### src/rtl/matrix_pkg.sv
// Shared types and width helper for the sequential matrix engine.
package matrix_pkg;

  // Operation selector, sampled together with start.
  typedef enum logic [1:0] {
    OP_ADD       = 2'b00,
    OP_SUB       = 2'b01,
    OP_MUL       = 2'b10,
    OP_TRANSPOSE = 2'b11
  } op_e;

  // Engine control states.
  typedef enum logic [1:0] {
    StIdle,
    StCalc,
    StEmit
  } state_e;

  // Result width: wide enough for N products of two DW-bit operands.
  function automatic int unsigned calc_rw(input int unsigned n, input int unsigned dw);
    return 2 * dw + $clog2(n);
  endfunction

endpackage

### src/rtl/matrix_mac.sv
// Single multiply-accumulate unit: sum = acc + a*b, acc updated when enabled.
module matrix_mac #(
  parameter int unsigned DW = 4,
  parameter int unsigned RW = 10
) (
  input  logic          clk,
  input  logic          rst_n,
  input  logic          clr,
  input  logic          en,
  input  logic [DW-1:0] a,
  input  logic [DW-1:0] b,
  output logic [RW-1:0] sum
);

  logic [2*DW-1:0] prod;
  logic [RW-1:0]   acc_q;

  // Product and running sum including the current term.
  always_comb begin
    prod = a * b;
    sum  = acc_q + RW'(prod);
  end

  // Accumulator register; clear wins over enable.
  always_ff @(posedge clk or negedge rst_n) begin
    if (!rst_n) begin
      acc_q <= '0;
    end else if (clr) begin
      acc_q <= '0;
    end else if (en) begin
      acc_q <= sum;
    end
  end

endmodule

### src/rtl/matrix_engine_seq.sv
// Sequential N x N matrix engine: ADD, SUB, MUL (one MAC) or TRANSPOSE_A,
// results streamed row-major over a valid/ready handshake.
module matrix_engine_seq
  import matrix_pkg::*;
#(
  parameter int unsigned  N  = 3,
  parameter int unsigned  DW = 4,
  localparam int unsigned RW = calc_rw(N, DW),
  localparam int unsigned IW = $clog2(N)
) (
  input  logic          clk,
  input  logic          rst_n,
  input  logic          wr_en,
  input  logic          wr_sel,
  input  logic [IW-1:0] wr_row,
  input  logic [IW-1:0] wr_col,
  input  logic [DW-1:0] wr_data,
  input  logic [1:0]    op,
  input  logic          start,
  output logic          busy,
  output logic          out_valid,
  input  logic          out_ready,
  output logic [RW-1:0] out_data,
  output logic [IW-1:0] out_row,
  output logic [IW-1:0] out_col,
  output logic          done
);

  localparam logic [IW-1:0] Last = IW'(N - 1);

  state_e          state_q, state_d;
  op_e             op_q;
  logic [IW-1:0]   i_q, j_q, k_q;
  logic [RW-1:0]   out_data_q;
  logic            done_q;
  logic [DW-1:0]   a_q [N][N];
  logic [DW-1:0]   b_q [N][N];

  logic            wr_ok, hs, last_elem, calc_done, mac_clr, mac_en;
  logic [RW-1:0]   mac_sum, elem_res;
  logic [DW:0]     diff;

  // Handshake and sequencing conditions.
  always_comb begin
    wr_ok = wr_en && (state_q == StIdle) &&
            ({1'b0, wr_row} < (IW + 1)'(N)) && ({1'b0, wr_col} < (IW + 1)'(N));
    hs        = (state_q == StEmit) && out_ready;
    last_elem = (i_q == Last) && (j_q == Last);
    calc_done = (op_q != OP_MUL) || (k_q == Last);
    mac_clr   = ((state_q == StIdle) && start) || (hs && !last_elem);
    mac_en    = (state_q == StCalc) && (op_q == OP_MUL);
  end

  matrix_mac #(
    .DW (DW),
    .RW (RW)
  ) u_mac (
    .clk   (clk),
    .rst_n (rst_n),
    .clr   (mac_clr),
    .en    (mac_en),
    .a     (a_q[i_q][k_q]),
    .b     (b_q[k_q][j_q]),
    .sum   (mac_sum)
  );

  // Element result for the current (i, j); SUB is sign-extended.
  always_comb begin
    diff     = {1'b0, a_q[i_q][j_q]} - {1'b0, b_q[i_q][j_q]};
    elem_res = '0;
    unique case (op_q)
      OP_ADD:       elem_res = RW'(a_q[i_q][j_q]) + RW'(b_q[i_q][j_q]);
      OP_SUB:       elem_res = {{(RW - DW - 1){diff[DW]}}, diff};
      OP_MUL:       elem_res = mac_sum;
      OP_TRANSPOSE: elem_res = RW'(a_q[j_q][i_q]);
    endcase
  end

  // Operand buffers; writable only while idle.
  always_ff @(posedge clk or negedge rst_n) begin
    if (!rst_n) begin
      for (int r = 0; r < int'(N); r++) begin
        for (int c = 0; c < int'(N); c++) begin
          a_q[r][c] <= '0;
          b_q[r][c] <= '0;
        end
      end
    end else if (wr_ok) begin
      if (wr_sel) b_q[wr_row][wr_col] <= wr_data;
      else        a_q[wr_row][wr_col] <= wr_data;
    end
  end

  // State register.
  always_ff @(posedge clk or negedge rst_n) begin
    if (!rst_n) state_q <= StIdle;
    else        state_q <= state_d;
  end

  // Next-state logic.
  always_comb begin
    state_d = state_q;
    unique case (state_q)
      StIdle:  if (start) state_d = StCalc;
      StCalc:  if (calc_done) state_d = StEmit;
      StEmit:  if (out_ready) state_d = last_elem ? StIdle : StCalc;
      default: state_d = StIdle;
    endcase
  end

  // Counters, latched op, result register and done pulse.
  always_ff @(posedge clk or negedge rst_n) begin
    if (!rst_n) begin
      op_q       <= OP_ADD;
      i_q        <= '0;
      j_q        <= '0;
      k_q        <= '0;
      out_data_q <= '0;
      done_q     <= 1'b0;
    end else begin
      done_q <= hs && last_elem;
      unique case (state_q)
        StIdle: begin
          if (start) begin
            op_q <= op_e'(op);
            i_q  <= '0;
            j_q  <= '0;
            k_q  <= '0;
          end
        end
        StCalc: begin
          if (calc_done) out_data_q <= elem_res;
          else           k_q        <= k_q + 1'b1;
        end
        StEmit: begin
          if (hs && !last_elem) begin
            k_q <= '0;
            if (j_q == Last) begin
              j_q <= '0;
              i_q <= i_q + 1'b1;
            end else begin
              j_q <= j_q + 1'b1;
            end
          end
        end
        default: ;
      endcase
    end
  end

  assign busy      = (state_q != StIdle);
  assign out_valid = (state_q == StEmit);
  assign out_data  = out_data_q;
  assign out_row   = i_q;
  assign out_col   = j_q;
  assign done      = done_q;

endmodule

### config.mk
export PLATFORM = ihp-sg13g2
export DESIGN_NAME = matrix_engine_seq
export DESIGN_NICKNAME = d
export VERILOG_FILES = /design/src/rtl/matrix_pkg.sv /design/src/rtl/matrix_mac.sv /design/src/rtl/matrix_engine_seq.sv
export SDC_FILE = /design/constraint.sdc
export NUM_CORES = 1
export LEC_CHECK = 0
export BUFFER_PORTS_ARGS = -buffer_cell sg13g2_buf_2
export CORE_MARGIN = 22
export CORE_UTILIZATION = 60
export DETAILED_ROUTE_END_ITERATION = 7
export GPL_ROUTABILITY_DRIVEN = 1
export GPL_TIMING_DRIVEN = 1
export PLACE_DENSITY = 0.75
export SLEW_MARGIN = 20
export SYNTH_ARGS = -nofsm -noshare
export SYNTH_HDL_FRONTEND = slang
export SYNTH_SLANG_ARGS = --single-unit
### constraint.sdc
create_clock -name clk -period 6.4 [get_ports clk]
set_input_delay 0.96 -clock clk [delete_from_list [all_inputs] [get_ports clk]]
set_output_delay 0.96 -clock clk [all_outputs]
set_load 0.01 [all_outputs]
### ihp-sg13g2_excerpts/config.mk
# Excerpt of ihp-sg13g2/config.mk
# A value set with ?= is a default, which the design's own settings replace.
export DONT_USE_CELLS += \
sg13g2_lgcp_1 \
sg13g2_sighold \
sg13g2_slgcp_1 \
sg13g2_dfrbp_2
export IO_PLACER_V ?= Metal2
export IO_PLACER_H ?= Metal3
export CORE_MARGIN ?= 17.5
export PLACE_DENSITY ?= 0.65
export MIN_ROUTING_LAYER    ?= Metal2
export MAX_ROUTING_LAYER    ?= Metal5
### ihp-sg13g2_excerpts/tech.lef
# Excerpt of ihp-sg13g2/lef/sg13g2_tech.lef
LAYER Metal2
  TYPE ROUTING ;
  DIRECTION VERTICAL ;
  PITCH 0.48 ;
  WIDTH 0.20 ;
END Metal2
LAYER Metal3
  TYPE ROUTING ;
  DIRECTION HORIZONTAL ;
  PITCH 0.42 ;
  WIDTH 0.20 ;
END Metal3
LAYER Metal4
  TYPE ROUTING ;
  DIRECTION VERTICAL ;
  PITCH 0.48 ;
  WIDTH 0.20 ;
END Metal4
LAYER Metal5
  TYPE ROUTING ;
  DIRECTION HORIZONTAL ;
  PITCH 0.42 ;
  WIDTH 0.20 ;
END Metal5
# Excerpt of ihp-sg13g2/lef/sg13g2_stdcell.lef
SITE CoreSite
  CLASS CORE ;
  SIZE 0.48 BY 3.78 ;
END CoreSite
### ihp-sg13g2_excerpts/setRC.tcl
# Excerpt of ihp-sg13g2/setRC.tcl
# Resistance in kohm and capacitance in pF, per um of wire. Final timing uses extracted values instead.
set_layer_rc -layer Metal2 -resistance 2.53519E-03 -capacitance 1.69121E-04
set_layer_rc -layer Metal3 -resistance 1.54329E-03 -capacitance 1.82832E-04
set_layer_rc -layer Metal4 -resistance 6.31424E-04 -capacitance 1.66454E-04
set_layer_rc -layer Metal5 -resistance 6.84051E-04 -capacitance 8.57431E-05
set_wire_rc -signal -resistance 2.07259E-03 -capacitance 1.73072E-04
set_wire_rc -clock -resistance 2.48603E-03 -capacitance 1.44812E-04
### ihp-sg13g2_excerpts/cells.lib
/* An excerpt, not the whole library; the values are those that the flow read. It holds, for a
   selection of cell families, the type with the most total area after synthesis (run 1). It also
   covers part of the worst setup path after layout (run 1). Some of that path's arcs have their
   delay table, with only the index points near the path's slews and loads. Where several tables fit
   an arc's edges, the slowest sets its delay; tables that set no delay on this path are left out.
   The other tables are samples, cut to their first index points. Everything else is left out. */
/* ihp-sg13g2/lib/sg13g2_stdcell_typ_1p20V_25C.lib */
library (sg13g2_stdcell_typ_1p20V_25C) {
  delay_model : table_lookup;
  capacitive_load_unit (1,pf);
  leakage_power_unit : "1pW";
  time_unit : "1ns";
  voltage_unit : "1V";
  nom_temperature : 25;
  nom_voltage : 1.2;
  operating_conditions (sg13g2_stdcell_typ_1p20V_25C) {
    process : 1;
    temperature : 25;
    voltage : 1.2;
  }
  lu_table_template (TIMING_DELAY_7x7ds1) {
    variable_1 : input_net_transition;
    variable_2 : total_output_net_capacitance;
  }
  power_lut_template (passive_POWER_7x1ds1) {
    variable_1 : input_transition_time;
  }
  cell (sg13g2_a221oi_1) {
    area : 14.5152;
    pin (Y) {
      direction : "output";
      function : "!((A1*A2)+(B1*B2)+C1)";
      max_capacitance : 0.3;
      timing () {
        related_pin : "A1";
        timing_sense : negative_unate;
        timing_type : combinational;
        when : "(A2 * B1 * !B2 * !C1)";
        cell_rise (TIMING_DELAY_7x7ds1) {
          index_1 ("0.0186, 0.0966");
          index_2 ("0.001, 0.0234, 0.039");
          values ( \
            "0.10679, 0.30735, 0.444921", \
            "0.135137, 0.3378, 0.475713" \
          );
        }
      }
    }
    pin (A1) {
      direction : "input";
      capacitance : 0.00296655;
    }
    pin (A2) {
      direction : "input";
      capacitance : 0.00300247;
    }
    pin (B1) {
      direction : "input";
      capacitance : 0.00292453;
    }
    pin (B2) {
      direction : "input";
      capacitance : 0.00302059;
    }
    pin (C1) {
      direction : "input";
      capacitance : 0.0028559;
    }
  }
  cell (sg13g2_dfrbpq_1) {
    area : 48.9888;
    cell_leakage_power : 510.516;
    pin (Q) {
      direction : "output";
      function : "IQ";
      max_capacitance : 0.3;
    }
    pin (CLK) {
      direction : "input";
      capacitance : 0.00276968;
      internal_power () {
        rise_power (passive_POWER_7x1ds1) {
          index_1 ("0.0186, 0.0966");
          values ( \
            "0.0110468, 0.0106605" \
          );
        }
      }
    }
    pin (D) {
      direction : "input";
      capacitance : 0.00141962;
    }
    pin (RESET_B) {
      direction : "input";
      capacitance : 0.00508666;
    }
    ff (IQ,IQN) {
      clear : "RESET_B'";
      clocked_on : "CLK";
      next_state : "D";
    }
  }
  cell (sg13g2_mux2_1) {
    area : 18.144;
    cell_leakage_power : 246.339;
    pin (X) {
      direction : "output";
      function : "(!S*A0)+(S*A1)";
      max_capacitance : 0.3;
      timing () {
        related_pin : "S";
        timing_sense : negative_unate;
        timing_type : combinational;
        when : "(A0 * !A1)";
        cell_fall (TIMING_DELAY_7x7ds1) {
          index_1 ("0.0966, 0.174");
          index_2 ("0.001, 0.0234");
          values ( \
            "0.171992, 0.237997", \
            "0.193266, 0.259153" \
          );
        }
      }
    }
    pin (A0) {
      direction : "input";
      capacitance : 0.00278055;
    }
    pin (A1) {
      direction : "input";
      capacitance : 0.00288461;
    }
    pin (S) {
      direction : "input";
      capacitance : 0.00505031;
    }
  }
  cell (sg13g2_nand2_1) {
    area : 7.2576;
    cell_leakage_power : 81.2456;
    pin (Y) {
      direction : "output";
      function : "!(A*B)";
      max_capacitance : 0.3;
    }
    pin (A) {
      direction : "input";
      capacitance : 0.00288593;
    }
    pin (B) {
      direction : "input";
      capacitance : 0.00297812;
    }
  }
  cell (sg13g2_nand4_1) {
    area : 10.8864;
    pin (Y) {
      direction : "output";
      function : "!(A*B*C*D)";
      max_capacitance : 0.3;
      timing () {
        related_pin : "A";
        timing_sense : negative_unate;
        timing_type : combinational;
        cell_fall (TIMING_DELAY_7x7ds1) {
          index_1 ("0.0186, 0.0966");
          index_2 ("0.001, 0.0234, 0.039");
          values ( \
            "0.0571422, 0.23621, 0.358715", \
            "0.0832838, 0.269501, 0.392465" \
          );
        }
      }
    }
    pin (A) {
      direction : "input";
      capacitance : 0.00287103;
    }
    pin (B) {
      direction : "input";
      capacitance : 0.00301034;
    }
    pin (C) {
      direction : "input";
      capacitance : 0.00302907;
    }
    pin (D) {
      direction : "input";
      capacitance : 0.00299934;
    }
  }
  cell (sg13g2_nor4_2) {
    area : 21.7728;
    pin (Y) {
      direction : "output";
      function : "!(A+B+C+D)";
      max_capacitance : 0.6;
      timing () {
        related_pin : "A";
        timing_sense : negative_unate;
        timing_type : combinational;
        cell_rise (TIMING_DELAY_7x7ds1) {
          index_1 ("0.0966, 0.174");
          index_2 ("0.001, 0.0468");
          values ( \
            "0.13666, 0.41212", \
            "0.153314, 0.431654" \
          );
        }
      }
    }
    pin (A) {
      direction : "input";
      capacitance : 0.00575888;
    }
    pin (B) {
      direction : "input";
      capacitance : 0.00571716;
    }
    pin (C) {
      direction : "input";
      capacitance : 0.00567206;
    }
    pin (D) {
      direction : "input";
      capacitance : 0.00553397;
    }
  }
  cell (sg13g2_o21ai_1) {
    area : 9.072;
    cell_leakage_power : 126.64;
    pin (Y) {
      direction : "output";
      function : "!((A1+A2)*B1)";
      max_capacitance : 0.3;
    }
    pin (A1) {
      direction : "input";
      capacitance : 0.00337155;
    }
    pin (A2) {
      direction : "input";
      capacitance : 0.0033406;
    }
    pin (B1) {
      direction : "input";
      capacitance : 0.00320963;
    }
  }
}
# The excerpt's cells in the synthesized netlist (run 1)
# synth_cell_usage
cell_type,count,total_area_um2
dfrbpq_1,103,5045.8
mux2_1,124,2249.9
o21ai_1,54,489.9
nand2_1,67,486.3
a221oi_1,22,319.3
nor4_2,3,65.3
nand4_1,4,43.5
types not in the excerpt (34),479,4982.6
all cells,856,13682.7

# Cell delays on the worst setup path of the routed design (run 1)
# Extracted parasitics: loads include the wires, and delays are computed at the effective capacitance, not at the whole load.
# layout_path_start
path_type,reg2reg
launch_clock_arrival_ns,0.2961
# layout_path_arcs
cell_type,arc,edge_in_out,input_wire_delay_ns,input_slew_ns,load_cap_pF,cell_delay_ns
dfrbpq_1,CLK->Q,rise->rise,0.0000,0.0306,0.0350,0.2595
buf_1,A->X,rise->rise,0.0002,0.1474,0.0402,0.2101
buf_1,A->X,rise->rise,0.0006,0.1694,0.0351,0.2017
buf_1,A->X,rise->rise,0.0008,0.1489,0.0302,0.1826
buf_1,A->X,rise->rise,0.0002,0.1292,0.0301,0.1768
mux2_1,S->X,rise->fall,0.0003,0.1288,0.0081,0.2016
mux4_1,A2->X,fall->fall,0.0001,0.0489,0.0048,0.1961
a22oi_1,B1->Y,fall->rise,0.0000,0.0444,0.0143,0.1464
buf_1,A->X,rise->rise,0.0002,0.1535,0.0374,0.2039
buf_1,A->X,rise->rise,0.0005,0.1581,0.0350,0.1986
and2_1,A->X,rise->rise,0.0003,0.1485,0.0090,0.1377
a221oi_1,B1->Y,rise->fall,0.0001,0.0513,0.0190,0.1384
and3_1,A->X,fall->fall,0.0002,0.1701,0.0108,0.1423
a221oi_1,A1->Y,fall->rise,0.0001,0.0465,0.0191,0.2796
a21oi_1,A2->Y,rise->fall,0.0003,0.2953,0.0093,0.1630
nor4_2,A->Y,fall->rise,0.0002,0.1035,0.0168,0.2334
or3_1,C->X,rise->rise,0.0002,0.1982,0.0075,0.1404
a21o_1,A2->X,rise->rise,0.0001,0.0492,0.0063,0.1146
nand4_1,A->Y,rise->fall,0.0001,0.0417,0.0138,0.1680
nand3_1,C->Y,fall->rise,0.0001,0.1823,0.0060,0.1023
and4_1,D->X,rise->rise,0.0001,0.0731,0.0028,0.1657
# layout_path_end
arrival_time_ns,4.0635
required_time_ns,6.5770
slack_ns,2.5135

==> impl_metrics.yaml, run 1 <==
setup_path:
  r2r-start: "out_row[0]"
  worst_path_max_delay_cell: "a221oi_1"
  crit_path_start: "out_row[0]"
  crit_path_frequent_cell: "buf_1"
  cp.arrival_ns: 4.06
  path_class: "reg2reg"
  cp_top_family: "buffers and inverters"
  required_ns: 6.58
  max_stage_delay_ns: 0.28
  crit_path_start_kind: "flip-flop"
  crit_path_end_kind: "flip-flop"
  crit_path_cell_trace: "buf_1 -> buf_1 -> buf_1 -> buf_1 -> mux2_1 -> mux4_1 -> a22oi_1 -> buf_1 -> buf_1 -> and2_1 -> a221oi_1 -> and3_1 -> a221oi_1 -> a21oi_1 -> nor4_2 -> or3_1 -> a21o_1 -> nand4_1 -> nand3_1 -> and4_1"
  path_buf_inv: 6
  worstPathMaxFanout: 8
layout:
  nets: 905
  layout-drive-gt1-share_pct: 8.04
  diodes: 0
  area_growth_pct: 4.89
  n_fill_cell: 1072
  seq_area_um2: 5050
  multi_input_area_um2: 7590
  final_area_um2: 14400
flow_run:
  cap_violations: 0
global_route:
  grt_pass1_wl_um: 43200
  grt_pass1_vias: 6530
  grt_max_degree: 17
  track_usage_pct: 9.58
  antenna_found_initial: 0
  grt_overflow_total: 0
drt:
  postRouteAntennaNets: 0
  wl_per_cell_um: 30.6
  drc_errors: 0
  drt-total-wl_um: 27400
  detail_route.iter0.violations: 436
  top_layer: "Metal5"
  metal4_length_um: 2030
  vias: 6595
  dr.pass1.iters: 5
  wl_metal3_um: 11500
  metal2Wirelength_um: 13800
  routed_via_density: 7.36
power_and_ir_drop:
  ir_drop_v: 0.00386
  p_clk_share_pct: 20.3
  switchingPower_w: 0.000892
  power_leakage_nw: 583
  power_density_nw_per_um2: 196
  combPwrFrac_pct: 37.3
  p_int_w: 0.00192
  p_seq_share_pct: 42.4
  power_switching_share_pct: 31.7
clocking:
  clock-sinks: 103
  cts-root-buf: "buf_8"
  path_clk_slew_ns: 0.03
  ctsHoldBuffers: 0
  ctsResizeCount: 0
  postCtsSetupBuffers: 0
  cts_tree: "built"
  numCtsBuffers: 17
  clkLatencyLatePin_ns: 0.30
  h-tree-depth: 4
  cts_buffer_depth: 2
floorplanning:
  core_um2: 22200
  io-pin-count: 33
  dieArea_um2: 38000
  die_y_um: 195
  tap_cells: 0
  initial_core_util_pct: 61.6
  die_x_um: 195
  rows: 39
timing:
  fanout_violations: 1
  fin_setup_tns_ns: 0
  rsz0062_at_grt: "no"
  slew_headroom_pct: 80.8
  holdWs_ns: 0.288
  fin_crit_ns: 3.89
  max_freq_mhz: 257
  setup_slack_ns: 2.51
  tightest_slew_ns: 0.481
  drv_slew: 0
  clock_skew_ns: 0.0117
  hold_violations: 0
  finalCritPeriodShare_pct: 60.7
  setup_viol: 0
logic_synthesis:
  syn_area_um2: 13700
  synthCells: 856
  synthFlopType: "dfrbpq_1"
  synth_seq_cells: 103
  syn_area_per_cell_um2: 16.0
  ys_seq_area_share_pct: 36.9
  syn-num-nets: 872
  synth.distinct_cells: 41
  yosys_warnings: 1
status:
  status: "complete, but fails checks"
  violations: "fanout limit"
placement:
  place_hpwl_um: 21700
  dp_slack_ns: 2.61
  gp_congestion: 0.549
  placed_cell_area_um2: 13600
  io_buffer_count: 32
worst_hold_path:
  hold_start: "out_data[0]"
  hold_class: "reg2reg"
[worst register-to-register path, stage delays in order (launching register included)]
cell	delay, ns
dfrbpq_1	0.26
buf_1	0.21
buf_1	0.20
buf_1	0.18
buf_1	0.18
mux2_1	0.20
mux4_1	0.20
a22oi_1	0.15
buf_1	0.20
buf_1	0.20
and2_1	0.14
a221oi_1	0.14
and3_1	0.14
a221oi_1	0.28
a21oi_1	0.16
nor4_2	0.23
or3_1	0.14
a21o_1	0.11
nand4_1	0.17
nand3_1	0.10
and4_1	0.17
[cell families (layout without fill, tap and decap cells)]
| logic type | Yosys count | after routing | share of synthesized area [%] |
|---|---|---|---|
| simple gates | 296 | 296 | 19.5 |
| mux | 134 | 134 | 18.7 |
| compound gates | 183 | 183 | 14.3 |
| xor+xnor | 28 | 28 | 2.97 |
| buf+inv | 112 | 152 | 7.66 |
| flops | 103 | 103 | 36.9 |
[placed cells by master, fill, tap and decap left out, drive strengths merged]
cell type  netlist  final
mux2           128    128
buf             80    111
dfrbpq         103    103
nand2           69     69
nor2            56     56
o21ai           54     54
a21oi           44     44
a22oi           41     41
inv             32     41
nor2b           33     33
and2            24     24
nand3           23     23
a221oi          22     22
xnor2           22     22
a21o            22     22
nor3            21     21
nand2b          18     18
nor4            12     12
nand3b           8      8
and3             7      7
or3              7      7
or2              7      7
mux4             6      6
xor2             6      6
and4             4      4
nand4            4      4
or4              3      3
[cells in the mapped netlist (21+ instances only)]
cell / count / area [µm²]
a21o_1: 21 / 267
nand2_1: 67 / 486
nor2_1: 54 / 392
xnor2_1: 22 / 319
nor2b_1: 30 / 272
a221oi_1: 22 / 319
a21oi_1: 41 / 372
nand3_1: 23 / 209
a22oi_1: 41 / 445
and2_1: 24 / 218
dfrbpq_1: 103 / 5050
inv_1: 29 / 158
o21ai_1: 54 / 490
buf_1: 49 / 356
mux2_1: 124 / 2250
[state kept, by name, indices dropped and copies added, names as in the netlist]
name,cells
u_mac.acc_q,10
out_data,10
k_q,2
a_q,36
out_row,2
b_q,36
op_q,2
done,1
state_q,2
out_col,2
[metal layers]
layer	GRT usage, %	vias up
Metal4	1.02	2
Metal5	0	-
Metal2	24.5	3091
Metal1	-	3197
Metal3	14.1	305
[cell type report]
| cell class | count | area share, % |
|---|---|---|
| clock buffer | 17 | 5.22 |
| sequential | 103 | 35.2 |
| clock inverter | 9 | 0.341 |
| inverter | 32 | 1.25 |
| multi-input combinational | 641 | 52.9 |
| timing repair buffer | 94 | 5.16 |
[through the flow]
step / util, % / std cells / total power [W]
3_3_place_gp: 61.0 / 870 / 0.00219
4_1_cts: 64.6 / 896 / 0.00280
2_1_floorplan: - / 856 / 0.00204
6_report: 64.6 / 896 / 0.00281
3_5_place_dp: 61.0 / 870 / 0.00223
5_1_grt: 64.6 / 896 / 0.00295
[power groups by stage]
stage / logic, W / clock network, W / registers [W]
5_1_grt: 0.00114 / 0.000599 / 0.00121
3_5_place_dp: 0.00103 / 0 / 0.00120
3_3_place_gp: 0.00100 / 0 / 0.00119
2_1_floorplan: 0.000887 / 0 / 0.00115
4_1_cts: 0.00104 / 0.000576 / 0.00119
6_report: 0.00105 / 0.000572 / 0.00119
[final timing paths]
path	end	slack [ns]	depth (start not counted)
worst max-delay path	out_data[7]	2.51	20
worst min-delay path	out_data[0]	0.29	2
worst max register to register	out_data[7]	2.51	20
worst min register to register	out_data[0]	0.29	2
max in group asynchronous	b_q[13]	4.52	5
min in group asynchronous	done	0.91	1
Note: power is estimated with default switching activity, not from simulation.
==> run 2: changes to the inputs <==
clock period = 3.69 ns   (was 6.4 ns; I/O delays follow)
==> impl_metrics.yaml, run 2 (synthesized netlist as in run 1, its figures left out) <==
clocking:
  clock-sinks: 103
  path_clk_slew_ns: 0.03
  cts_buffer_depth: 2
  clkLatencyLatePin_ns: 0.30
  postCtsSetupBuffers: 0
  numCtsBuffers: 17
  cts-root-buf: "buf_8"
  cts_tree: "built"
  h-tree-depth: 4
  ctsHoldBuffers: 0
  ctsResizeCount: 0
worst_hold_path:
  hold_start: "out_data[3]"
  hold_class: "reg2reg"
  min_to: "out_data[3]"
  holdPathStages: 2
drt:
  metal4_length_um: 1800
  top_layer: "Metal5"
  postRouteAntennaNets: 0
  detail_route.iter0.violations: 415
  drc_errors: 0
  dr.pass1.iters: 5
  vias: 6554
  wl_per_cell_um: 30.1
  drt-total-wl_um: 27100
  routed_via_density: 7.27
  wl_metal3_um: 11600
  metal2Wirelength_um: 13700
timing:
  setup_slack_ns: 0.257
  fanout_violations: 1
  setup_viol: 0
  hold_violations: 0
  drv_slew: 0
  slew_headroom_pct: 80.0
  tightest_slew_ns: 0.501
  fin_setup_tns_ns: 0
  max_freq_mhz: 291
  finalCritPeriodShare_pct: 93.0
  clock_skew_ns: 0.00717
  rsz0062_at_grt: "no"
  fin_crit_ns: 3.43
floorplanning:
  initial_core_util_pct: 61.6
  dieArea_um2: 38000
  io-pin-count: 33
  rows: 39
  die_x_um: 195
  tap_cells: 0
  die_y_um: 195
  core_um2: 22200
setup_path:
  r2r-end: "out_data[7]"
  path_class: "reg2reg"
  r2r-start: "out_row[0]"
  reg2reg_slack_ns: 0.26
  crit_path_end_kind: "flip-flop"
  required_ns: 3.87
  r2r_cells: 18
  crit_path_start_kind: "flip-flop"
  cp.arrival_ns: 3.61
  worstPathMaxFanout: 8
power_and_ir_drop:
  p_seq_share_pct: 42.3
  switchingPower_w: 0.00154
  p_clk_share_pct: 20.2
  p_int_w: 0.00334
  power_density_nw_per_um2: 339
  power_leakage_nw: 572
  combPwrFrac_pct: 37.6
  p_total_w: 0.00488
  ir_drop_v: 0.00614
  power_switching_share_pct: 31.6
flow_run:
  cap_violations: 0
layout:
  area_growth_pct: 5.24
  final_area_um2: 14400
  layout_commonest_cell: "mux2_1"
  layout_common_cells: "mux2_1 (124), dfrbpq_1 (103), nand2_1 (67)"
  top_regs: "a_q x36, b_q x36"
  final_util_pct: 64.8
  diodes: 0
  layout-drive-gt1-share_pct: 8.20
  nets: 911
placement:
  placed_cell_area_um2: 13600
  gp_congestion: 0.543
  place_hpwl_um: 21500
  io_buffer_count: 32
  dp_slack_ns: 0.370
global_route:
  antenna_found_initial: 0
  grt_pass1_vias: 6441
  track_usage_pct: 9.47
  grt_overflow_total: 0
  grt_max_degree: 17
  grt_pass1_wl_um: 42800
status:
  violations: "fanout limit"
  status: "complete, but fails checks"
==> run 2: worst max-delay path by stage <==
stage                    start  depth (start not counted)     endpoint
floorplan           out_row[0]                         18  out_data[8]
global placement    out_row[0]                         18  out_data[7]
detailed placement  out_row[0]                         18  out_data[7]
CTS                 out_row[0]                         18  out_data[7]
global route        out_row[0]                         18  out_data[7]
finish              out_row[0]                         18  out_data[7]
==> run 2: power by group through the flow <==
stage / sequential (W) / clock (W) / combinational [W]
2_1_floorplan: 0.00199 / 0 / 0.00154
3_3_place_gp: 0.00206 / 0 / 0.00175
3_5_place_dp: 0.00207 / 0 / 0.00179
4_1_cts: 0.00206 / 0.000997 / 0.00181
5_1_grt: 0.00209 / 0.00104 / 0.00199
6_report: 0.00206 / 0.000984 / 0.00183
==> run 2: through the flow <==
stage,hold WS (ns),instances
3_5_place_dp,0.277,876
6_report,0.284,902
5_1_grt,0.298,902
4_1_cts,0.286,902
2_1_floorplan,0.287,856
3_3_place_gp,0.276,876
==> run 2: metal layers <==
layer	global-route usage (%)	vias to the layer above
Metal5	0	-
Metal4	0.730	2
Metal3	14.2	296
Metal2	24.1	3052
Metal1	-	3204
==> run 2: area by class of cell <==
class                   instances  area [µm²]
fillers                      1095        7820
multi-input cells             641        7590
inverters                      32         180
clock buffers                  17         749
flip-flops and latches        103        5050
repair buffers                100         787
clock inverters                 9        49.0
==> run 2: worst max-delay path, stage by stage (launching register included) <==
cell	delay [ns]
dfrbpq_1	0.22
buf_2	0.14
buf_1	0.19
buf_2	0.20
nor2b_1	0.06
mux2_1	0.13
a22oi_1	0.30
a21oi_2	0.12
a21o_1	0.15
a221oi_1	0.30
a221oi_1	0.21
nor4_2	0.21
a221oi_1	0.16
nor4_2	0.23
or3_1	0.13
a21o_1	0.10
nand4_1	0.18
nand3_1	0.10
and4_1	0.16
==> run 3: changes to the inputs <==
SYNTH_HIERARCHICAL = 1   (was default)
==> impl_metrics.yaml, run 3 <==
status:
  status: "complete, but fails checks"
  violations: "fanout limit"
logic_synthesis:
  synthCells: 875
  synth_seq_cells: 103
  synth_comb_area_leader: "simple AND/OR/NAND/NOR gates"
  synth-xor-area-share_pct: 3.43
  synth-compound-area-share_pct: 14.9
  synth.distinct_cells: 37
  ys_seq_area_share_pct: 37.2
  syn_area_per_cell_um2: 15.5
  synth_mux_area_share_pct: 16.5
  synthTopCellsByCount: "mux2_1 (116), dfrbpq_1 (103), nand2_1 (62)"
  synth_most_common_cell: "mux2_1"
  synth_top_area_share_pct: 37.2
  synthFlopType: "dfrbpq_1"
  yosys_warnings: 4
  syn_area_um2: 13600
  synthSimpleGateAreaFrac_pct: 20.9
  synth_top_area_cell: "dfrbpq_1"
  synth_area_leaders: "dfrbpq_1 (37%), mux2_1 (16%), o21ai_1 (3.7%), a21oi_1 (3.3%), nand2_1 (3.3%)"
  syn-num-nets: 891
global_route:
  grt_pass1_vias: 6549
  antenna_found_initial: 0
  grt_overflow_total: 0
  grt_pass1_wl_um: 42900
  track_usage_pct: 9.92
  grt_max_degree: 17
floorplanning:
  io-pin-count: 33
  core_um2: 22100
  die_x_um: 194
  rows: 39
  initial_core_util_pct: 61.4
  tap_cells: 0
  dieArea_um2: 37700
  die_y_um: 194
drt:
  routed_via_density: 7.05
  drt-total-wl_um: 27500
  detail_route.iter0.violations: 460
  vias: 6772
  drc_errors: 0
  dr.pass1.iters: 4
  postRouteAntennaNets: 0
  wl_per_cell_um: 28.6
layout:
  layout-drive-gt1-share_pct: 7.50
  final_area_um2: 14700
  layout_common_cells: "mux2_1 (116), dfrbpq_1 (103), buf_1 (89)"
  diodes: 0
  area_growth_pct: 8.34
  final_util_pct: 66.5
  layout_commonest_cell: "mux2_1"
  n_fill_cell: 1062
  nets: 969
  top_regs: "a_q x36, b_q x36"
  instances_no_fill: 960
worst_hold_path:
  hold_class: "reg2reg"
timing:
  setup_viol: 0
  hold_violations: 0
  tightest_slew_ns: 0.422
  fin_crit_ns: 3.49
  max_freq_mhz: 287
  finalCritPeriodShare_pct: 94.6
  drv_slew: 0
  slew_headroom_pct: 83.2
  clock_skew_ns: 0.00445
  rsz0062_at_grt: "yes"
  fanout_violations: 1
setup_path:
  cp.arrival_ns: 3.65
  crit_path_end_kind: "flip-flop"
  path_buf_inv: 4
  required_ns: 3.86
  crit_path_cell_trace: "nor2b_2 -> buf_1 -> a22oi_1 -> a221oi_1 -> a21o_2 -> buf_2 -> nand2_1 -> a21oi_2 -> buf_2 -> nor2_1 -> mux2_1 -> o21ai_1 -> and4_2 -> o21ai_1 -> nand3_1 -> a221oi_1 -> buf_1 -> o21ai_1 -> nand4_1 -> xnor2_1 -> xnor2_1 -> nand2_1 -> a22oi_1"
  path_class: "reg2reg"
  worstPathMaxFanout: 8
  crit_path_frequent_cell: "o21ai_1"
  worst_path_max_delay_cell: "dfrbpq_1"
  crit_path_start_kind: "flip-flop"
  cp_top_family: "compound AO/OA/AOI/OAI gates"
  max_stage_delay_ns: 0.28
power_and_ir_drop:
  ir_drop_v: 0.00590
  power_leakage_nw: 551
  power_density_nw_per_um2: 300
placement:
  place_hpwl_um: 21600
  io_buffer_count: 32
  dp_cells: 922
  placed_cell_area_um2: 13700
  gp_congestion: 0.509
clocking:
  ctsHoldBuffers: 0
  cts_tree: "built"
  numCtsBuffers: 17
  cts-root-buf: "buf_8"
  path_clk_slew_ns: 0.03
  h-tree-depth: 4
  cts_buffer_depth: 2
  clock-sinks: 103
  clkLatencyLatePin_ns: 0.30
flow_run:
  cap_violations: 0
run 3: final timing paths:
path                              from     endpoint  slack (ns)  cells past startpoint
min in group asynchronous        rst_n       b_q[3]        0.49                      1
setup reg to reg            out_row[1]  out_data[7]        0.20                     23
hold / removal             out_data[0]  out_data[0]        0.30                      2
setup / recovery            out_row[1]  out_data[7]        0.20                     23
hold reg to reg            out_data[0]  out_data[0]        0.30                      2
max in group asynchronous        rst_n      op_q[0]        2.25                      5
run 3: timing repair:
action	4_1_cts	5_1_grt
pin swaps	0	8
setup buffers	0	12
gates resized for setup	2	11
setup endpoints to repair	1	8
gates cloned	0	0
run 3: kinds of logic (layout without fill, tap and decap cells):
kind of cell,Yosys count,in the layout
AO/OA/AOI/OAI,191,191
flip-flops,103,103
buffers and inverters,113,198
AND/OR/NAND/NOR,316,316
multiplexers,120,120
XOR/XNOR,32,32
run 3: power breakdown:
part	switching, W	internal, W	total [W]
clock	0.000337	0.000657	0.000994
sequential	0.000146	0.00186	0.00200
combinational	0.000798	0.000607	0.00140
total	0.00128	0.00312	0.00440
run 3: area by class of cell:
class	instances	area [µm²]	share of cell area, %
Multi-Input combinational cell	659	7570	51.6
Sequential cell	103	5050	34.4
Timing Repair Buffer	130	1040	7.07
Clock buffer	17	749	5.10
Inverter	42	229	1.56
Clock inverter	9	49.0	0.334
run 3: layer usage:
metal	vias up	track usage, %	routed length, µm
Metal1	3314	-	-
Metal5	-	0	0
Metal4	0	0.604	1830
Metal2	3164	25.7	14000
Metal3	294	14.7	11700
run 3: metrics by stage:
step / total power, W / TNS [ns] / hold WS [ns] / worst slack [ns]
global placement: 0.00332 / 0 / 0.276 / 0.261
finish: 0.00440 / 0 / 0.299 / 0.201
CTS: 0.00437 / 0 / 0.294 / 0.0139
detailed placement: 0.00337 / -0.000591 / 0.286 / -0.000591
floorplan: 0.00300 / 0 / 0.287 / 0.486
global route: 0.00461 / -0.0558 / 0.316 / -0.0543
run 3: tightest hold or removal path: cells and delay by family, from the launching register on:
kind	cells	cell delay [ns]
AND/OR/NAND/NOR	1	0.04
AO/OA/AOI/OAI	1	0.04
flip-flops	1	0.18
